## config.mk

```make
export PLATFORM = ihp-sg13g2
export DESIGN_NAME = uart_word_tx_flat
export DESIGN_NICKNAME = d
export VERILOG_FILES = /design/src/rtl/uart_word_tx_if.sv /design/src/rtl/uart_word_tx.sv /design/src/flat_wrapper.sv
export SDC_FILE = /design/constraint.sdc
export NUM_CORES = 1
export LEC_CHECK = 0
export BUFFER_PORTS_ARGS = -buffer_cell sg13g2_buf_4
export CAP_MARGIN = 40
export CORE_ASPECT_RATIO = 1.2
export CORE_MARGIN = 24
export CORE_UTILIZATION = 53
export DETAILED_ROUTE_END_ITERATION = 8
export HOLD_SLACK_MARGIN = 0.03
export PLACE_DENSITY = 0.78
export RECOVER_POWER = 100
export SYNTH_ARGS = -nofsm -noshare
export SYNTH_HDL_FRONTEND = slang
export SYNTH_SLANG_ARGS = --single-unit
```

## constraint.sdc

```tcl
create_clock -name CLK -period 1.2 [get_ports CLK]
set_input_delay 0.24 -clock CLK [delete_from_list [all_inputs] [get_ports CLK]]
set_output_delay 0.24 -clock CLK [all_outputs]
set_load 0.005 [all_outputs]
```

## src/rtl/uart_word_tx_if.sv

```systemverilog
// ============================================================================
// Module   : uart_word_tx_if
// Brief    : Word-write, status and byte-stream handshake bundle for uart_word_tx.
// Revision : 1.0 - initial release
// ============================================================================
`default_nettype none

interface uart_word_tx_if #(
    parameter int WORD_BYTES = 2,
    parameter int FIFO_DEPTH = 4
);
    localparam int c_LW = $clog2(FIFO_DEPTH) + 1;

    logic [8*WORD_BYTES-1:0] DATA;
    logic                    ENA;
    logic                    FULL;
    logic [c_LW-1:0]         LEVEL;
    logic                    OVERFLOW;
    logic                    OVF_CLR;
    logic [7:0]              MSG_LEN_IN;
    logic [3:0]              TAIL_BYTES_IN;
    logic [7:0]              TX_DATA;
    logic                    TX_VALID;
    logic                    TX_READY;
    logic                    BUSY;
    logic                    MSG_DONE;
    logic [7:0]              WORD_CNT;

    modport master (
        output DATA, ENA, OVF_CLR, MSG_LEN_IN, TAIL_BYTES_IN, TX_READY,
        input  FULL, LEVEL, OVERFLOW, TX_DATA, TX_VALID, BUSY, MSG_DONE, WORD_CNT
    );

    modport slave (
        input  DATA, ENA, OVF_CLR, MSG_LEN_IN, TAIL_BYTES_IN, TX_READY,
        output FULL, LEVEL, OVERFLOW, TX_DATA, TX_VALID, BUSY, MSG_DONE, WORD_CNT
    );
endinterface

`default_nettype wire

```

## src/rtl/uart_word_tx.sv

```systemverilog
// ============================================================================
// Module   : uart_word_tx
// Brief    : Buffers N-byte words in a FIFO and streams them bytewise to a UART
//            core, with per-message word counting and last-word truncation.
// Revision : 1.0 - initial release
// ============================================================================
`default_nettype none

module uart_word_tx #(
    parameter int WORD_BYTES = 2,
    parameter int FIFO_DEPTH = 4,
    parameter int LSB_FIRST  = 0
) (
    input  wire           CLK,
    input  wire           RST,
    uart_word_tx_if.slave bus
);

    localparam int               c_W        = 8 * WORD_BYTES;
    localparam int               c_AW       = $clog2(FIFO_DEPTH);
    localparam int               c_LW       = c_AW + 1;
    localparam logic [c_LW-1:0]  c_DEPTH    = c_LW'(FIFO_DEPTH);
    localparam logic [3:0]       c_NB_FULL  = 4'(WORD_BYTES);

    localparam logic [1:0] S_IDLE = 2'd0;
    localparam logic [1:0] S_LOAD = 2'd1;
    localparam logic [1:0] S_SEND = 2'd2;

    logic [c_W-1:0]  r_mem [FIFO_DEPTH];
    logic [c_AW-1:0] r_wr_ptr;
    logic [c_AW-1:0] r_rd_ptr;
    logic [c_LW-1:0] r_level;
    logic            r_ovf;

    logic [1:0]      r_state;
    logic [c_W-1:0]  r_shift;
    logic [3:0]      r_bcnt;
    logic [3:0]      r_nbytes;
    logic            r_last;
    logic            r_valid;
    logic            r_msg_done;
    logic [7:0]      r_word_cnt;

    logic            w_full;
    logic            w_push;
    logic            w_pop;
    logic            w_xfer;
    logic [c_W-1:0]  w_head;
    logic [c_W-1:0]  w_shifted;
    logic [7:0]      w_tx_byte;
    logic [7:0]      w_eff_len;
    logic            w_is_last;
    logic            w_tail_ok;
    logic [3:0]      w_nbytes;

    assign w_full = (r_level == c_DEPTH);
    assign w_push = bus.ENA && !w_full;
    assign w_pop  = (r_state == S_IDLE) && (r_level != '0);
    assign w_xfer = r_valid && bus.TX_READY;
    assign w_head = r_mem[r_rd_ptr];

    // A shrinking MSG_LEN_IN can leave WORD_CNT past the end, so ">=" marks last.
    assign w_eff_len = (bus.MSG_LEN_IN == 8'd0) ? 8'd1 : bus.MSG_LEN_IN;
    assign w_is_last = (r_word_cnt >= (w_eff_len - 8'd1));
    assign w_tail_ok = (bus.TAIL_BYTES_IN != 4'd0) && (bus.TAIL_BYTES_IN < c_NB_FULL);
    assign w_nbytes  = (w_is_last && w_tail_ok) ? bus.TAIL_BYTES_IN : c_NB_FULL;

    generate
        if (LSB_FIRST != 0) begin : g_lsb_first
            assign w_tx_byte = r_shift[7:0];
            assign w_shifted = r_shift >> 8;
        end else begin : g_msb_first
            assign w_tx_byte = r_shift[c_W-1 -: 8];
            assign w_shifted = r_shift << 8;
        end
    endgenerate

    always_ff @(posedge CLK) begin
        if (w_push) begin
            r_mem[r_wr_ptr] <= bus.DATA;
        end
    end

    always_ff @(posedge CLK or negedge RST) begin
        if (!RST) begin
            r_wr_ptr <= '0;
            r_rd_ptr <= '0;
            r_level  <= '0;
            r_ovf    <= 1'b0;
        end else begin
            if (w_push) begin
                r_wr_ptr <= r_wr_ptr + 1'b1;
            end
            if (w_pop) begin
                r_rd_ptr <= r_rd_ptr + 1'b1;
            end
            case ({w_push, w_pop})
                2'b10:   r_level <= r_level + 1'b1;
                2'b01:   r_level <= r_level - 1'b1;
                default: r_level <= r_level;
            endcase
            // A fresh overflow wins over a simultaneous clear.
            if (bus.ENA && w_full) begin
                r_ovf <= 1'b1;
            end else if (bus.OVF_CLR) begin
                r_ovf <= 1'b0;
            end
        end
    end

    always_ff @(posedge CLK or negedge RST) begin
        if (!RST) begin
            r_state    <= S_IDLE;
            r_shift    <= '0;
            r_bcnt     <= 4'd0;
            r_nbytes   <= 4'd0;
            r_last     <= 1'b0;
            r_valid    <= 1'b0;
            r_msg_done <= 1'b0;
            r_word_cnt <= 8'd0;
        end else begin
            r_msg_done <= 1'b0;
            case (r_state)
                S_IDLE: begin
                    if (w_pop) begin
                        r_shift  <= w_head;
                        r_nbytes <= w_nbytes;
                        r_last   <= w_is_last;
                        r_bcnt   <= 4'd0;
                        r_state  <= S_LOAD;
                    end
                end
                S_LOAD: begin
                    r_valid <= 1'b1;
                    r_state <= S_SEND;
                end
                S_SEND: begin
                    if (w_xfer) begin
                        if (r_bcnt == (r_nbytes - 4'd1)) begin
                            r_valid <= 1'b0;
                            r_state <= S_IDLE;
                            if (r_last) begin
                                r_word_cnt <= 8'd0;
                                r_msg_done <= 1'b1;
                            end else begin
                                r_word_cnt <= r_word_cnt + 8'd1;
                            end
                        end else begin
                            r_bcnt  <= r_bcnt + 4'd1;
                            r_shift <= w_shifted;
                        end
                    end
                end
                default: begin
                    r_valid <= 1'b0;
                    r_state <= S_IDLE;
                end
            endcase
        end
    end

    assign bus.FULL     = w_full;
    assign bus.LEVEL    = r_level;
    assign bus.OVERFLOW = r_ovf;
    assign bus.TX_DATA  = w_tx_byte;
    assign bus.TX_VALID = r_valid;
    assign bus.BUSY     = (r_state != S_IDLE) || (r_level != '0);
    assign bus.MSG_DONE = r_msg_done;
    assign bus.WORD_CNT = r_word_cnt;

endmodule

`default_nettype wire
```

## src/flat_wrapper.sv

```systemverilog
// flat-port wrapper written by rule: the top's interface ports become plain ports
module uart_word_tx_flat 
#(
    parameter int WORD_BYTES = 2,
    parameter int FIFO_DEPTH = 4,
    parameter int LSB_FIRST  = 0
)
  (CLK, RST, bus_DATA, bus_ENA, bus_OVF_CLR, bus_MSG_LEN_IN, bus_TAIL_BYTES_IN, bus_TX_READY, bus_FULL, bus_LEVEL, bus_OVERFLOW, bus_TX_DATA, bus_TX_VALID, bus_BUSY, bus_MSG_DONE, bus_WORD_CNT);
  uart_word_tx_if #(.WORD_BYTES(WORD_BYTES), .FIFO_DEPTH(FIFO_DEPTH)) bus_i ();
  input  wire CLK;
  input  wire RST;
  input wire logic [$bits(bus_i.DATA)-1:0] bus_DATA;
  input wire logic [$bits(bus_i.ENA)-1:0] bus_ENA;
  input wire logic [$bits(bus_i.OVF_CLR)-1:0] bus_OVF_CLR;
  input wire logic [$bits(bus_i.MSG_LEN_IN)-1:0] bus_MSG_LEN_IN;
  input wire logic [$bits(bus_i.TAIL_BYTES_IN)-1:0] bus_TAIL_BYTES_IN;
  input wire logic [$bits(bus_i.TX_READY)-1:0] bus_TX_READY;
  output wire logic [$bits(bus_i.FULL)-1:0] bus_FULL;
  output wire logic [$bits(bus_i.LEVEL)-1:0] bus_LEVEL;
  output wire logic [$bits(bus_i.OVERFLOW)-1:0] bus_OVERFLOW;
  output wire logic [$bits(bus_i.TX_DATA)-1:0] bus_TX_DATA;
  output wire logic [$bits(bus_i.TX_VALID)-1:0] bus_TX_VALID;
  output wire logic [$bits(bus_i.BUSY)-1:0] bus_BUSY;
  output wire logic [$bits(bus_i.MSG_DONE)-1:0] bus_MSG_DONE;
  output wire logic [$bits(bus_i.WORD_CNT)-1:0] bus_WORD_CNT;
  assign bus_i.DATA = bus_DATA;
  assign bus_i.ENA = bus_ENA;
  assign bus_i.OVF_CLR = bus_OVF_CLR;
  assign bus_i.MSG_LEN_IN = bus_MSG_LEN_IN;
  assign bus_i.TAIL_BYTES_IN = bus_TAIL_BYTES_IN;
  assign bus_i.TX_READY = bus_TX_READY;
  assign bus_FULL = bus_i.FULL;
  assign bus_LEVEL = bus_i.LEVEL;
  assign bus_OVERFLOW = bus_i.OVERFLOW;
  assign bus_TX_DATA = bus_i.TX_DATA;
  assign bus_TX_VALID = bus_i.TX_VALID;
  assign bus_BUSY = bus_i.BUSY;
  assign bus_MSG_DONE = bus_i.MSG_DONE;
  assign bus_WORD_CNT = bus_i.WORD_CNT;
  uart_word_tx #(.WORD_BYTES(WORD_BYTES), .FIFO_DEPTH(FIFO_DEPTH), .LSB_FIRST(LSB_FIRST)) u_core (.CLK(CLK), .RST(RST), .bus(bus_i));
endmodule
```

Word-level counts from Yosys, hierarchy flattened
Memory sizes are Yosys's and may differ from the RTL's.
Index checks and enable logic that the tools add are counted.
{"block": "totals", "reg_bits": 45, "ramBits": 64, "in_bits": 33, "elab_cells": 82, "mem_count": 1}
{"memory": "u_core.r_mem", "depth": 4, "width": 16, "read_ports": 1, "rd_ports_with_merged_regs": 0, "wr": 1, "line": "uart_word_tx.sv:29", "text": "logic [c_W-1:0] r_mem [FIFO_DEPTH];"}
{"block": "op_classes", "addsub": 8, "order_cmp": 2, "n_eq_ne": 10, "mux": 27, "n_bitwise": 1, "reduce_logical": 21}
{"cell": "16-bit two-way mux", "n": 3}
{"cell": "16-bit case mux with 2 select lines", "n": 1}
{"cell": "4-bit two-way mux", "n": 4}
{"cell": "8-bit two-way mux", "n": 2}
{"cell": "1-bit two-way mux", "n": 10}
{"cell": "3-bit AND reduction", "n": 3}
{"cell": "8-bit by 1-bit adder with 8-bit output, second input constant", "n": 1}
{"cell": "8-bit greater-or-equal comparator", "n": 1}
{"cell": "8-bit logical NOT", "n": 1}
{"cell": "4-bit case mux with 2 select lines", "n": 1}
{"cell": "2-bit nonzero test", "n": 4}
{"cell": "8-bit by 1-bit subtractor with 8-bit output, second input constant", "n": 1}
{"cell": "1-bit logical AND", "n": 6}
{"cell": "2-bit two-way mux", "n": 3}
{"cell": "2-bit by 1-bit inequality test with 1-bit output, second input constant", "n": 3}
{"cell": "2-bit case mux with 3 select lines", "n": 1}
{"cell": "3-bit case mux with 2 select lines", "n": 1}
{"cell": "2-bit by 1-bit adder with 2-bit output, second input constant", "n": 2}
{"cell": "4-bit by 1-bit adder with 4-bit output, second input constant", "n": 1}
{"cell": "2-bit by 1-bit equality test with 1-bit output, second input constant", "n": 2}
{"cell": "2-bit equality test, second input constant", "n": 2}
{"cell": "4-bit equality test", "n": 1}
{"cell": "4-bit by 2-bit less-than comparator with 1-bit output, second input constant", "n": 1}
{"cell": "4-bit AND reduction", "n": 1}
{"cell": "other kinds (13)", "n": 13}

Longest topological paths before layout
Gate-level depths: netlist of run 1.
{"block": "logic_depth", "depth_word": 6, "mapped_depth": 10, "depth_no_buf": 6}

Least setup slack after synthesis of run 1
No wires, ideal clock.
{"block": "synth_path", "path_type": "register to register", "startpoint": "reg u_core.r_state[0]", "endpoint": "reg u_core.r_shift[10]", "setup_time_ns": 0.122, "arrival_ns": 1.071, "required_ns": 1.078, "path_slack_ns": 0.008, "path_stages_with_launch": 10, "period_less_slack_ns": 1.192, "path_cell_list": "dfrbpq_1 nand2b_1 buf_4 or2_1 buf_2 nor3_2 buf_8 or2_1 buf_8 mux2_1"}
{"block": "synth_between", "elab_chain_len": 4, "elab_cells_between_ends": 9, "cone_classes": "4 x eq/ne; 1 x mux; 4 x reduce/logical"}
{"element": "start, declared", "line": "uart_word_tx.sv:35", "text": "logic [1:0] r_state;"}
{"element": "start signal, assigned", "line": "uart_word_tx.sv:113", "text": "r_state <= S_IDLE;"}
{"element": "start signal, assigned", "line": "uart_word_tx.sv:130", "text": "r_state <= S_LOAD;"}
{"element": "start signal, assigned", "line": "uart_word_tx.sv:135", "text": "r_state <= S_SEND;"}
{"element": "2-bit logical NOT", "line": "uart_word_tx.sv:58, uart_word_tx.sv:123"}
{"element": "1-bit logical AND", "line": "uart_word_tx.sv:58", "text": "assign w_pop = (r_state == S_IDLE) && (r_level != '0);"}
{"element": "2-bit by 1-bit inequality test with 1-bit output (no line)"}
{"element": "4-bit AND reduction (no line)"}
{"element": "end signal, assigned", "line": "uart_word_tx.sv:126", "text": "r_shift <= w_head;"}
{"element": "end signal, assigned", "line": "uart_word_tx.sv:150", "text": "r_shift <= w_shifted;"}
{"element": "end, declared", "line": "uart_word_tx.sv:36", "text": "logic [c_W-1:0] r_shift;"}
Several ways; a longest one is shown, not always the timed one.
A chain may end at the register's enable or synchronous reset.

Worst setup path in the final report of run 1
{"block": "layout_path", "startpoint": "reg u_core.r_bcnt[0]", "endpoint": "reg u_core.r_bcnt[3]"}
{"block": "layout_between", "elab_chain_len": 4, "elab_cells_between_ends": 7, "cone_classes": "1 x add/sub; 2 x eq/ne; 3 x mux; 1 x reduce/logical"}
{"element": "start, declared", "line": "uart_word_tx.sv:37", "text": "logic [3:0] r_bcnt;"}
{"element": "start signal, assigned", "line": "uart_word_tx.sv:149", "text": "r_bcnt <= r_bcnt + 4'd1;"}
{"element": "4-bit by 1-bit adder with 4-bit output", "line": "uart_word_tx.sv:149"}
{"element": "4-bit two-way mux", "line": "uart_word_tx.sv:139", "text": "if (r_bcnt == (r_nbytes - 4'd1)) begin"}
{"element": "4-bit two-way mux", "line": "uart_word_tx.sv:138", "text": "if (w_xfer) begin"}
{"element": "4-bit case mux with 2 select lines", "line": "uart_word_tx.sv:123", "text": "case (r_state)"}
Several ways; a longest one is shown, not always the timed one. The select of a mux whose other input is x is not followed.

==> flow_metrics.tcl, run 1 <==
set metrics [dict create \
    status "complete, but fails checks" \
    violations "max-fanout violations" \
    synth_flop_cell "dfrbpq_1" \
    synth_cell_types 37 \
    cts_tree "built" \
    hold_violations 0 \
    grt-ovfl-total 0 \
    ys_warn_count 1 \
    drive_gt1_share_pct 15.68 \
    crit_chain "buf_2 -> inv_2 -> nand4_1 -> buf_1 -> a21oi_2 -> buf_2 -> or4_1 -> or3_1 -> a21oi_1" \
    crit_cells 9 \
    fin_util_pct 67.69 \
    cts_max_level 4 \
    critical_path_required_ps 1370 \
    maxCapViolCount 0 \
    clkTransAtPathRegs_ps 30 \
    synth.avg_cell_area_um2 21.64 \
    drtIter0Drc 206 \
    holdPathStages 2 \
    critPathArrivalTime_ps 1370 \
    startpoint "u_core.r_bcnt[0]" \
    rows 38 \
    rsz0062_at_grt "true" \
    fillers 792 \
    syn-cell-area_mm2 0.009760 \
    crit_type "reg -> reg" \
    multiInputGateArea_mm2 0.003983 \
    ir_drop_uv 16200 \
    antenna_found_initial 0 \
    vias 3790 \
    drv_fanout 1 \
    ant_nets 0 \
    setup.worst_path.start_class "flop" \
    slowest_stage "or4_1" \
    fp.dieW_um 171.9 \
    synthToLayoutAreaGrowth_pct 23.37 \
    core_area_mm2 0.01779 \
    crit_fanout 4 \
    fmax_ghz 0.8358 \
    metal4_usage_pct 0 \
    hp-class "in -> reg" \
    postCtsHoldBufs 0 \
    hold_slack_ps 139.6 \
    power_leakage_nw 453.4 \
    dieArea_mm2 0.03380 \
    cpLargestDelayFamily "simple AND/OR/NAND/NOR gates" \
    setup_ws_ps 3.482 \
    hp-start "bus_ENA" \
    place_area_mm2 0.01120 \
    min_period_over_period_pct 99.71 \
    fin_cells 625 \
    cts_buffer_depth 2 \
    cts-root-buf "buf_8" \
    postSynthCellCount 451 \
    insertion_delay_ps 300 \
    antenna_cells 0 \
    wl_per_cell_um 26.64 \
    final_max_slew_viol_count 0 \
    dp_hpwl_um 12700 \
    cp_common_cell "buf_2" \
    max_slew_margin_pct 89.07 \
    well_tap_count 0 \
    reg2reg_depth 9 \
    grt.busiest_layer "Metal2" \
    rr_startpoint "u_core.r_bcnt[0]" \
    place_ws_ps -77.26 \
    io_buffers 56 \
    grt_pass1_vias 4030 \
    setup_viol 0 \
    cts-buffers-inserted 17 \
    io_pins 57 \
    synth_seq_cells 107 \
    synth_seq_area_share_pct 53.71 \
    first_pass_iters 4 \
    grt_pass1_wl_um 26820 \
    cellPowerDensity_mw_per_mm2 1225 \
    nets 655 \
    clock-sinks 107 \
    crit_path_max_incr_delay_ps 220 \
    vias_per_cell 6.064 \
    grt_start_max_net_pins 17 \
    period_minus_slack_ps 1197 \
    cp-end-kind "flop" \
    place_inst 597 \
    postLayoutCellArea_mm2 0.01204 \
    track_usage_pct 6.891 \
    die_h_um 196.7 \
    grtUsagemetal3_pct 10.62 \
    initial_core_util_pct 54.87 \
    worst_pin_slew_ps 274.0 \
    clock_skew_ps 6.285 \
    critical_path_buf_inv_count 4 \
    place_congestion 0.4822 \
    register_area_mm2 0.005249 \
    grt_util_metal2_pct 17.61 \
    drcViolationCount 0 \
    wirelength_um 16650 \
]
-- power breakdown --
group	total, mW	internal, mW	switching (mW)
combinational	4.12	2.58	1.54
clock	3.01	2.01	1.00
sequential	7.62	7.01	0.605
-- flip-flops by register name, indices dropped and copies added (netlist names) --
signal,count
u_core.bus.LEVEL,3
u_core.bus.MSG_DONE,1
u_core.bus.OVERFLOW,1
u_core.bus.TX_VALID,1
u_core.bus.WORD_CNT,8
u_core.r_bcnt,4
u_core.r_last,1
u_core.r_mem,64
u_core.r_nbytes,2
u_core.r_rd_ptr,2
u_core.r_shift,16
u_core.r_state,2
u_core.r_wr_ptr,2
-- layout by cell type (no fill, tap or decap), drive strengths merged --
master       synthesis  layout
xnor2                6       6
and2                 7       7
nand4                6       6
mux4                16      16
tiehi                1      64
or3                  3       3
buf                 43     133
mux2                81      81
a221oi               5       5
nor4                 5       5
a21oi               14      14
dlygate4sd2          0      15
or4                  4       4
nor2                16      16
a22oi                1       1
or2                  4       4
a21o                 6       6
o21ai               37      37
dfrbpq             107     107
and3                 1       1
dlygate4sd1          0       1
nand3                9       9
nand3b               6       6
nand2b              11      11
and4                 1       1
nor3                10      10
nand2               31      31
inv                 13      18
xor2                 1       1
nor2b                6       6
-- kinds of logic (layout without fill, tap and decap cells) --
group / count (synthesis) / after routing / synth area share, %
xor gates and xnor gates: 7 / 7 / 1.041
other: 1 / 64 / 0.07436
AOI/OAI and AO/OA: 63 / 63 / 6.488
buffers and inverters: 56 / 167 / 5.614
and+or+nand+nor: 120 / 120 / 11.77
muxes: 97 / 97 / 21.31
DFF: 107 / 107 / 53.71
-- per-layer routing --
metal	wire, um	up-vias	share of wire [%]
Metal1	-	1980	-
Metal3	7004	92	42
Metal5	0	-	0
Metal4	497	0	3.0
Metal2	9148	1718	55
-- Yosys cell counts (all sizes together), types with 3 or more instances --
library cell	number	area (um2)
nand3	9	81.65
a221oi	5	72.58
mux2	81	1470
nor4	5	87.09
mux4	16	609.6
nand4	6	65.32
or3	3	38.10
nor2b	6	58.06
or2	4	36.29
o21ai	37	335.7
nor2	16	119.8
a21oi	14	137.9
inv	13	76.20
or4	4	58.06
nand3b	6	76.20
xnor2	6	87.09
nand2	31	225.0
nor3	10	112.5
dfrbpq	107	5242
a21o	6	76.20
buf	43	471.7
nand2b	11	99.79
and2	7	63.50
-- area by class of cell --
class	count	share of cell area, %
multi-input combinational	287	33.08
tie	64	3.858
clock buffer	17	6.224
sequential	107	43.60
clock inverter	5	0.2260
timing repair buffer	132	12.37
inverter	13	0.6480
-- worst paths after layout --
| check | slack [ps] | end |
|---|---|---|
| max | 3 | u_core.r_bcnt[3] |
| min in group asynchronous | 240 | u_core.bus.WORD_CNT[5] |
| min | 140 | u_core.bus.OVERFLOW |
| max reg2reg | 3 | u_core.r_bcnt[3] |
| max in group asynchronous | 550 | u_core.r_last |
| min reg2reg | 300 | u_core.r_shift[5] |
-- timing repair --
action / CTS / global route
pin swaps: 4 / 13
resized for setup: 2 / 11
setup endpoints to repair: 9 / 36
setup buffers: 0 / 6
-- stage by stage --
step / setup TNS [ps] / total power [mW]
after global routing: -360.5 / 15.42
after detailed placement: -231.9 / 11.79
after floorplan: 0 / 10.58
after global placement: -83.47 / 11.63
final: 0 / 14.75
after CTS: 0 / 14.85
No activity file was read; power rests on OpenSTA's default activity.
==> run 2, diff against run 1 <==
--- a/config.mk
+++ b/config.mk
@@ -5,7 +5,7 @@
 export SDC_FILE = /design/constraint.sdc
 export NUM_CORES = 1
 export LEC_CHECK = 0
-export BUFFER_PORTS_ARGS = -buffer_cell sg13g2_buf_4
+export BUFFER_PORTS_ARGS = -buffer_cell sg13g2_buf_2
 export CAP_MARGIN = 40
 export CORE_ASPECT_RATIO = 1.2
 export CORE_MARGIN = 24
==> constraint.sdc (replaced) <==
create_clock -name CLK -period 1.2 [get_ports CLK]
set_input_delay 0.24 -clock CLK [delete_from_list [all_inputs] [get_ports CLK]]
set_output_delay 0.24 -clock CLK [all_outputs]
set_load 0.01 [all_outputs]
==> run 2 against run 1 <==
Net effect: the run ends with max-fanout violations, negative setup slack unresolved; power grew 0.37%; count of clock-buffer cells in the layout stayed put; sequential share of layout area grew 0.71 points; global-route usage increased by 0.11 points; worst hold slack worse by 13 ps; clock skew fell by 0.86 ps; largest cell class unchanged; critical endpoint is now u_core.bus.WORD_CNT[6]; largest power group unchanged.
==> flow_metrics.tcl, run 2 (same netlist as run 1, synthesis figures left out) <==
set metrics [dict create \
    drv_fanout 1 \
    cpLargestDelayFamily "compound AO/OA/AOI/OAI gates" \
    power_frac_clock_pct 20.3 \
    first_pass_iters 4 \
    crit_path_end "u_core.bus.WORD_CNT[6]" \
    wirelength_um 17080 \
    cts_max_level 4 \
    grt_start_max_net_pins 17 \
    well_tap_count 0 \
    wl_per_cell_um 27.11 \
    crit_fanout 4 \
    p_sw_mw 3.251 \
    reg2reg_slack_ps -20 \
    nets 660 \
    io_pins 57 \
    fin_cells 630 \
    cts-buffers-inserted 17 \
    largest_reg_flops 64 \
    die_h_um 196.7 \
    reg2reg_depth 8 \
    grt_pass1_wl_um 27120 \
    clock-sinks 107 \
    vias 3834 \
    grt_pass1_vias 4008 \
    final_max_slew_viol_count 0 \
    postCtsHoldBufs 0 \
    cp-end-kind "flop" \
    crit_path_max_incr_delay_ps 220 \
    metal3_length_um 6946 \
    maxCapViolCount 0 \
    clkTransAtPathRegs_ps 30 \
    antenna_cells 0 \
    max_slew_margin_pct 89.75 \
    cts-root-buf "buf_8" \
    critical_path_buf_inv_count 2 \
    setup_viol 5 \
    io_buffers 56 \
    setup.worst_path.start_class "flop" \
    final_cell_mix "105 x dfrbpq_1, 81 x mux2_1, 76 x buf_1, 64 x tiehi, 47 x buf_2" \
    initial_core_util_pct 54.87 \
    drcViolationCount 0 \
    rows 38 \
    ir_drop_uv 20710 \
    clock_skew_ps 5.429 \
    cp_common_cell "o21ai_1" \
    p_int_mw 11.55 \
    min_period_over_period_pct 101.5 \
    final_common_cell "dfrbpq_1" \
    dieArea_mm2 0.03380 \
    ant_nets 0 \
    postLayoutCellArea_mm2 0.01184 \
    cellPowerDensity_mw_per_mm2 1251 \
    power_leakage_nw 460.4 \
    swShare_pct 21.96 \
    critPathArrivalTime_ps 1390 \
    antenna_found_initial 0 \
    cts_buffer_depth 2 \
    crit_chain "buf_2 -> nor2_2 -> a22oi_1 -> or4_1 -> a21o_2 -> buf_1 -> o21ai_1 -> o21ai_1" \
    period_minus_slack_ps 1218 \
    vias_per_cell 6.086 \
    hp-start "bus_OVF_CLR" \
    startpoint "u_core.r_bcnt[0]" \
    rr_startpoint "u_core.r_bcnt[0]" \
    track_usage_pct 6.996 \
    wl_metal4_um 451 \
    drive_gt1_share_pct 15.24 \
    fin_tns_setup_ps -56.68 \
    timing.rr.end "u_core.bus.WORD_CNT[6]" \
    fp.dieW_um 171.9 \
    place_inst 596 \
    crit_cells 8 \
    core_area_mm2 0.01779 \
    crit_type "reg -> reg" \
    slowest_stage "or4_1" \
    drt-metal2-wl_um 9671 \
    place_area_mm2 0.01098 \
    worst_pin_slew_ps 257.1 \
    violations "max-fanout violations, negative setup slack" \
    hold_violations 0 \
    rsz0062_at_grt "true" \
    seq_power_share_pct 51.7 \
    pwr-share-comb_pct 28.0 \
    grt-ovfl-total 0 \
    dp_hpwl_um 12470 \
    setup_ws_ps -17.82 \
    regMostFlops "u_core.r_mem" \
    fmax_ghz 0.8211 \
    insertion_delay_ps 300 \
    drtIter0Drc 196 \
    status "complete, but fails checks" \
    place_congestion 0.4844 \
    hp-class "in -> reg" \
    critical_path_required_ps 1370 \
    cts_tree "built" \
    synthToLayoutAreaGrowth_pct 21.31 \
]
==> run 2: changes by cell type in the layout (fill, tap and decap cells not counted), moves of 2 or more <==
| cell | previous run | this run |
|---|---|---|
| dfrbpq_2 | 4 | 2 |
| buf_1 | 56 | 76 |
| dfrbpq_1 | 103 | 105 |
| buf_4 | 43 | 3 |
| dlygate4sd2_1 | 15 | 0 |
| buf_2 | 12 | 47 |
| buf_8 | 6 | 11 |
==> run 2: routing by layer <==
metal	GRT usage [%]	vias up	part of all wire, %
Metal4	0	2	2.6
Metal1	-	1997	-
Metal3	10.21	70	41
Metal2	18.59	1765	57
Metal5	0	-	0.076
==> run 2: worst min-delay path: stages <==
cell and delay, ps:
buf_2 50, nor2b_1 30, a21o_1 70
==> run 2: cell type report <==
| type | count | area (um2) |
|---|---|---|
| Tie cell | 64 | 464.5 |
| Clock inverter | 5 | 27.22 |
| Timing Repair Buffer | 137 | 1303 |
| Clock buffer | 17 | 749.3 |
| Fill cell | 808 | 5949 |
| Multi-Input combinational cell | 287 | 3972 |
| Inverter | 13 | 78.02 |
| Sequential cell | 107 | 5245 |
==> run 2: power by group through the flow <==
stage	clock, mW	sequential, mW	combinational (mW)
global route	3.15	7.79	4.49
global placement	0	7.62	4.00
finish	3.00	7.66	4.15
floorplan	0	7.43	3.19
detailed placement	0	7.69	4.09
CTS	3.04	7.67	4.20
==> run 2: per-stage QoR <==
stage,hold slack [ps],util (%),worst slack [ps],total power [mW]
floorplan,271.3,-,2.213,10.62
CTS,113.8,66.30,0.6024,14.91
detailed placement,285.9,61.72,-92.91,11.78
global route,116.1,66.55,-122.3,15.43
global placement,284.4,61.72,-38.21,11.63
finish,126.6,66.55,-17.82,14.81
==> run 2: how the worst min path moves through the flow <==
stage	end	cells past startpoint
finish	u_core.bus.OVERFLOW	3
global route	u_core.bus.OVERFLOW	3
CTS	u_core.bus.OVERFLOW	3
detailed placement	u_core.r_shift[6]	2
global placement	u_core.r_shift[7]	2
floorplan	u_core.bus.TX_VALID	1
==> run 2: timing repair <==
action                     4_1_cts  5_1_grt
setup endpoints to repair       16       78
gates resized for setup          3       18
pin swaps                        6       18
setup buffers                    4        8
==> run 3, diff against run 2 <==
--- a/config.mk
+++ b/config.mk
@@ -5,7 +5,7 @@
 export SDC_FILE = /design/constraint.sdc
 export NUM_CORES = 1
 export LEC_CHECK = 0
-export BUFFER_PORTS_ARGS = -buffer_cell sg13g2_buf_2
+export BUFFER_PORTS_ARGS = -buffer_cell sg13g2_buf_4
 export CAP_MARGIN = 40
 export CORE_ASPECT_RATIO = 1.2
 export CORE_MARGIN = 24
==> run 3 against run 2 <==
Net effect: the flow finishes with violations (max-fanout violations); register-to-register slack improved by 30 ps; sequential share of layout area shrank 0.55 points; global-route usage fell by 0.11 points; die area did not move; sequential power decreased by 0.5%; clock power about the same; fmax is 2.3% higher; non-clock buffer count fell by 5; count of clock-buffer cells in the layout unchanged; highest routed layer is now Metal4.
==> flow_metrics.tcl, run 3 (same netlist as run 1, synthesis figures left out) <==
set metrics [dict create \
    nets 655 \
    dieArea_mm2 0.03380 \
    drcViolationCount 0 \
    fillers 798 \
    setup_viol 0 \
    fin_util_pct 67.44 \
    worst_pin_slew_ps 274.6 \
    place_congestion 0.4822 \
    dp_hpwl_um 12700 \
    wirelength_um 16670 \
    maxCapViolCount 0 \
    rsz0062_at_grt "true" \
    well_tap_count 0 \
    fin_tns_setup_ps 0 \
    vias 3770 \
    grt-ovfl-total 0 \
    setup.worst_path.start_class "flop" \
    cts_buffer_depth 2 \
    io_pins 57 \
    min_period_over_period_pct 99.22 \
    critical_path_required_ps 1370 \
    status "complete, but fails checks" \
    violations "max-fanout violations" \
    period_minus_slack_ps 1191 \
    track_usage_pct 6.891 \
    cts-buffers-inserted 17 \
    place_area_mm2 0.01120 \
    grt_start_max_net_pins 17 \
    final_cell_mix "103 x dfrbpq_1, 81 x mux2_1, 64 x tiehi, 62 x buf_1, 44 x buf_4" \
    fmax_ghz 0.8399 \
    io_buffers 56 \
    ir_drop_uv 17870 \
    cellPowerDensity_mw_per_mm2 1231 \
    grt_util_metal2_pct 17.61 \
    fp.dieW_um 171.9 \
    grt_pass1_vias 4030 \
    first_pass_iters 4 \
    grt.busiest_layer "Metal2" \
    drtIter0Drc 214 \
    clock_skew_ps 5.991 \
    final_max_slew_viol_count 0 \
    grtUsagemetal3_pct 10.62 \
    cts_max_level 4 \
    cts-root-buf "buf_8" \
    clkTransAtPathRegs_ps 30 \
    antenna_found_initial 0 \
    cp-end-kind "flop" \
    die_h_um 196.7 \
    synthToLayoutAreaGrowth_pct 22.92 \
    core_area_mm2 0.01779 \
    postCtsHoldBufs 0 \
    hp-class "in -> reg" \
    largest_reg_flops 64 \
    grt_pass1_wl_um 26820 \
    crit_fanout 4 \
    wl_per_cell_um 26.67 \
    regMostFlops "u_core.r_mem" \
    critPathArrivalTime_ps 1360 \
    max_slew_margin_pct 89.05 \
    crit_type "reg -> reg" \
    clock-sinks 107 \
    drv_fanout 1 \
    insertion_delay_ps 300 \
    vias_per_cell 6.032 \
    rows 38 \
    ant_nets 0 \
    cts_tree "built" \
    metal4_usage_pct 0 \
    final_common_cell "dfrbpq_1" \
    initial_core_util_pct 54.87 \
    power_leakage_nw 455.5 \
    drive_gt1_share_pct 15.84 \
    hold_violations 0 \
    postLayoutCellArea_mm2 0.01200 \
    antenna_cells 0 \
    power.total_mw 14.76 \
]
run 3: final cells by class:
cell class                      count  area (um2)  area share, %
Clock inverter                      5       27.22         0.2269
Tie cell                           64       464.5          3.872
Sequential cell                   107        5249          43.75
Multi-Input combinational cell    287        3983          33.20
Inverter                           13       78.02         0.6503
Timing Repair Buffer              132        1446          12.05
Clock buffer                       17       749.3          6.246
run 3: power breakdown:
group          switching, mW  total, mW  internal (mW)
Sequential             0.609       7.62           7.01
Combinational           1.58       4.13           2.55
Clock                   1.01       3.01           2.01
Total                   3.19       14.8           11.6
run 3: final timing paths:
| check | from | end | slack, ps | cells past startpoint |
|---|---|---|---|---|
| worst min register to register | u_core.r_last | u_core.r_last | 300 | 2 |
| worst max-delay path | u_core.r_bcnt[0] | u_core.r_bcnt[3] | 9 | 9 |
| worst max register to register | u_core.r_bcnt[0] | u_core.r_bcnt[3] | 9 | 9 |
| min in group asynchronous | RST | u_core.bus.WORD_CNT[5] | 230 | 1 |
| max in group asynchronous | RST | u_core.r_last | 550 | 3 |
| worst min-delay path | bus_ENA | u_core.bus.OVERFLOW | 140 | 2 |
run 3: routing by layer:
| metal | up-vias | share of wire (%) | routed length [um] |
|---|---|---|---|
| Metal1 | 1980 | - | - |
| Metal2 | 1719 | 55 | 9162 |
| Metal3 | 71 | 43 | 7092 |
| Metal4 | 0 | 2.5 | 415 |
| Metal5 | - | 0 | 0 |
run 3: worst max-delay path, cell delays in order (launching register included):
cell      delay, ps
dfrbpq_1        180
buf_2            90
inv_2            40
nand4_1          50
buf_1            90
a21oi_2          70
buf_2            90
or4_1           210
or3_1           170
a21oi_1          70
run 3: metrics by stage:
step                std cells  hold WS [ps]  setup slack [ps]
CTS                       619         116.8             5.883
global route              625         117.9            -47.20
detailed placement        597         289.1            -77.26
global placement          597         286.3            -37.82
finish                    625         137.5             9.324
floorplan                 514         271.3             2.213
run 3: what timing repair did:
item	in CTS	in global routing
gates resized for setup	2	11
endpoints found under the setup margin	9	36
hold endpoints to repair	0	0
setup buffers	0	6
pin swaps	4	13
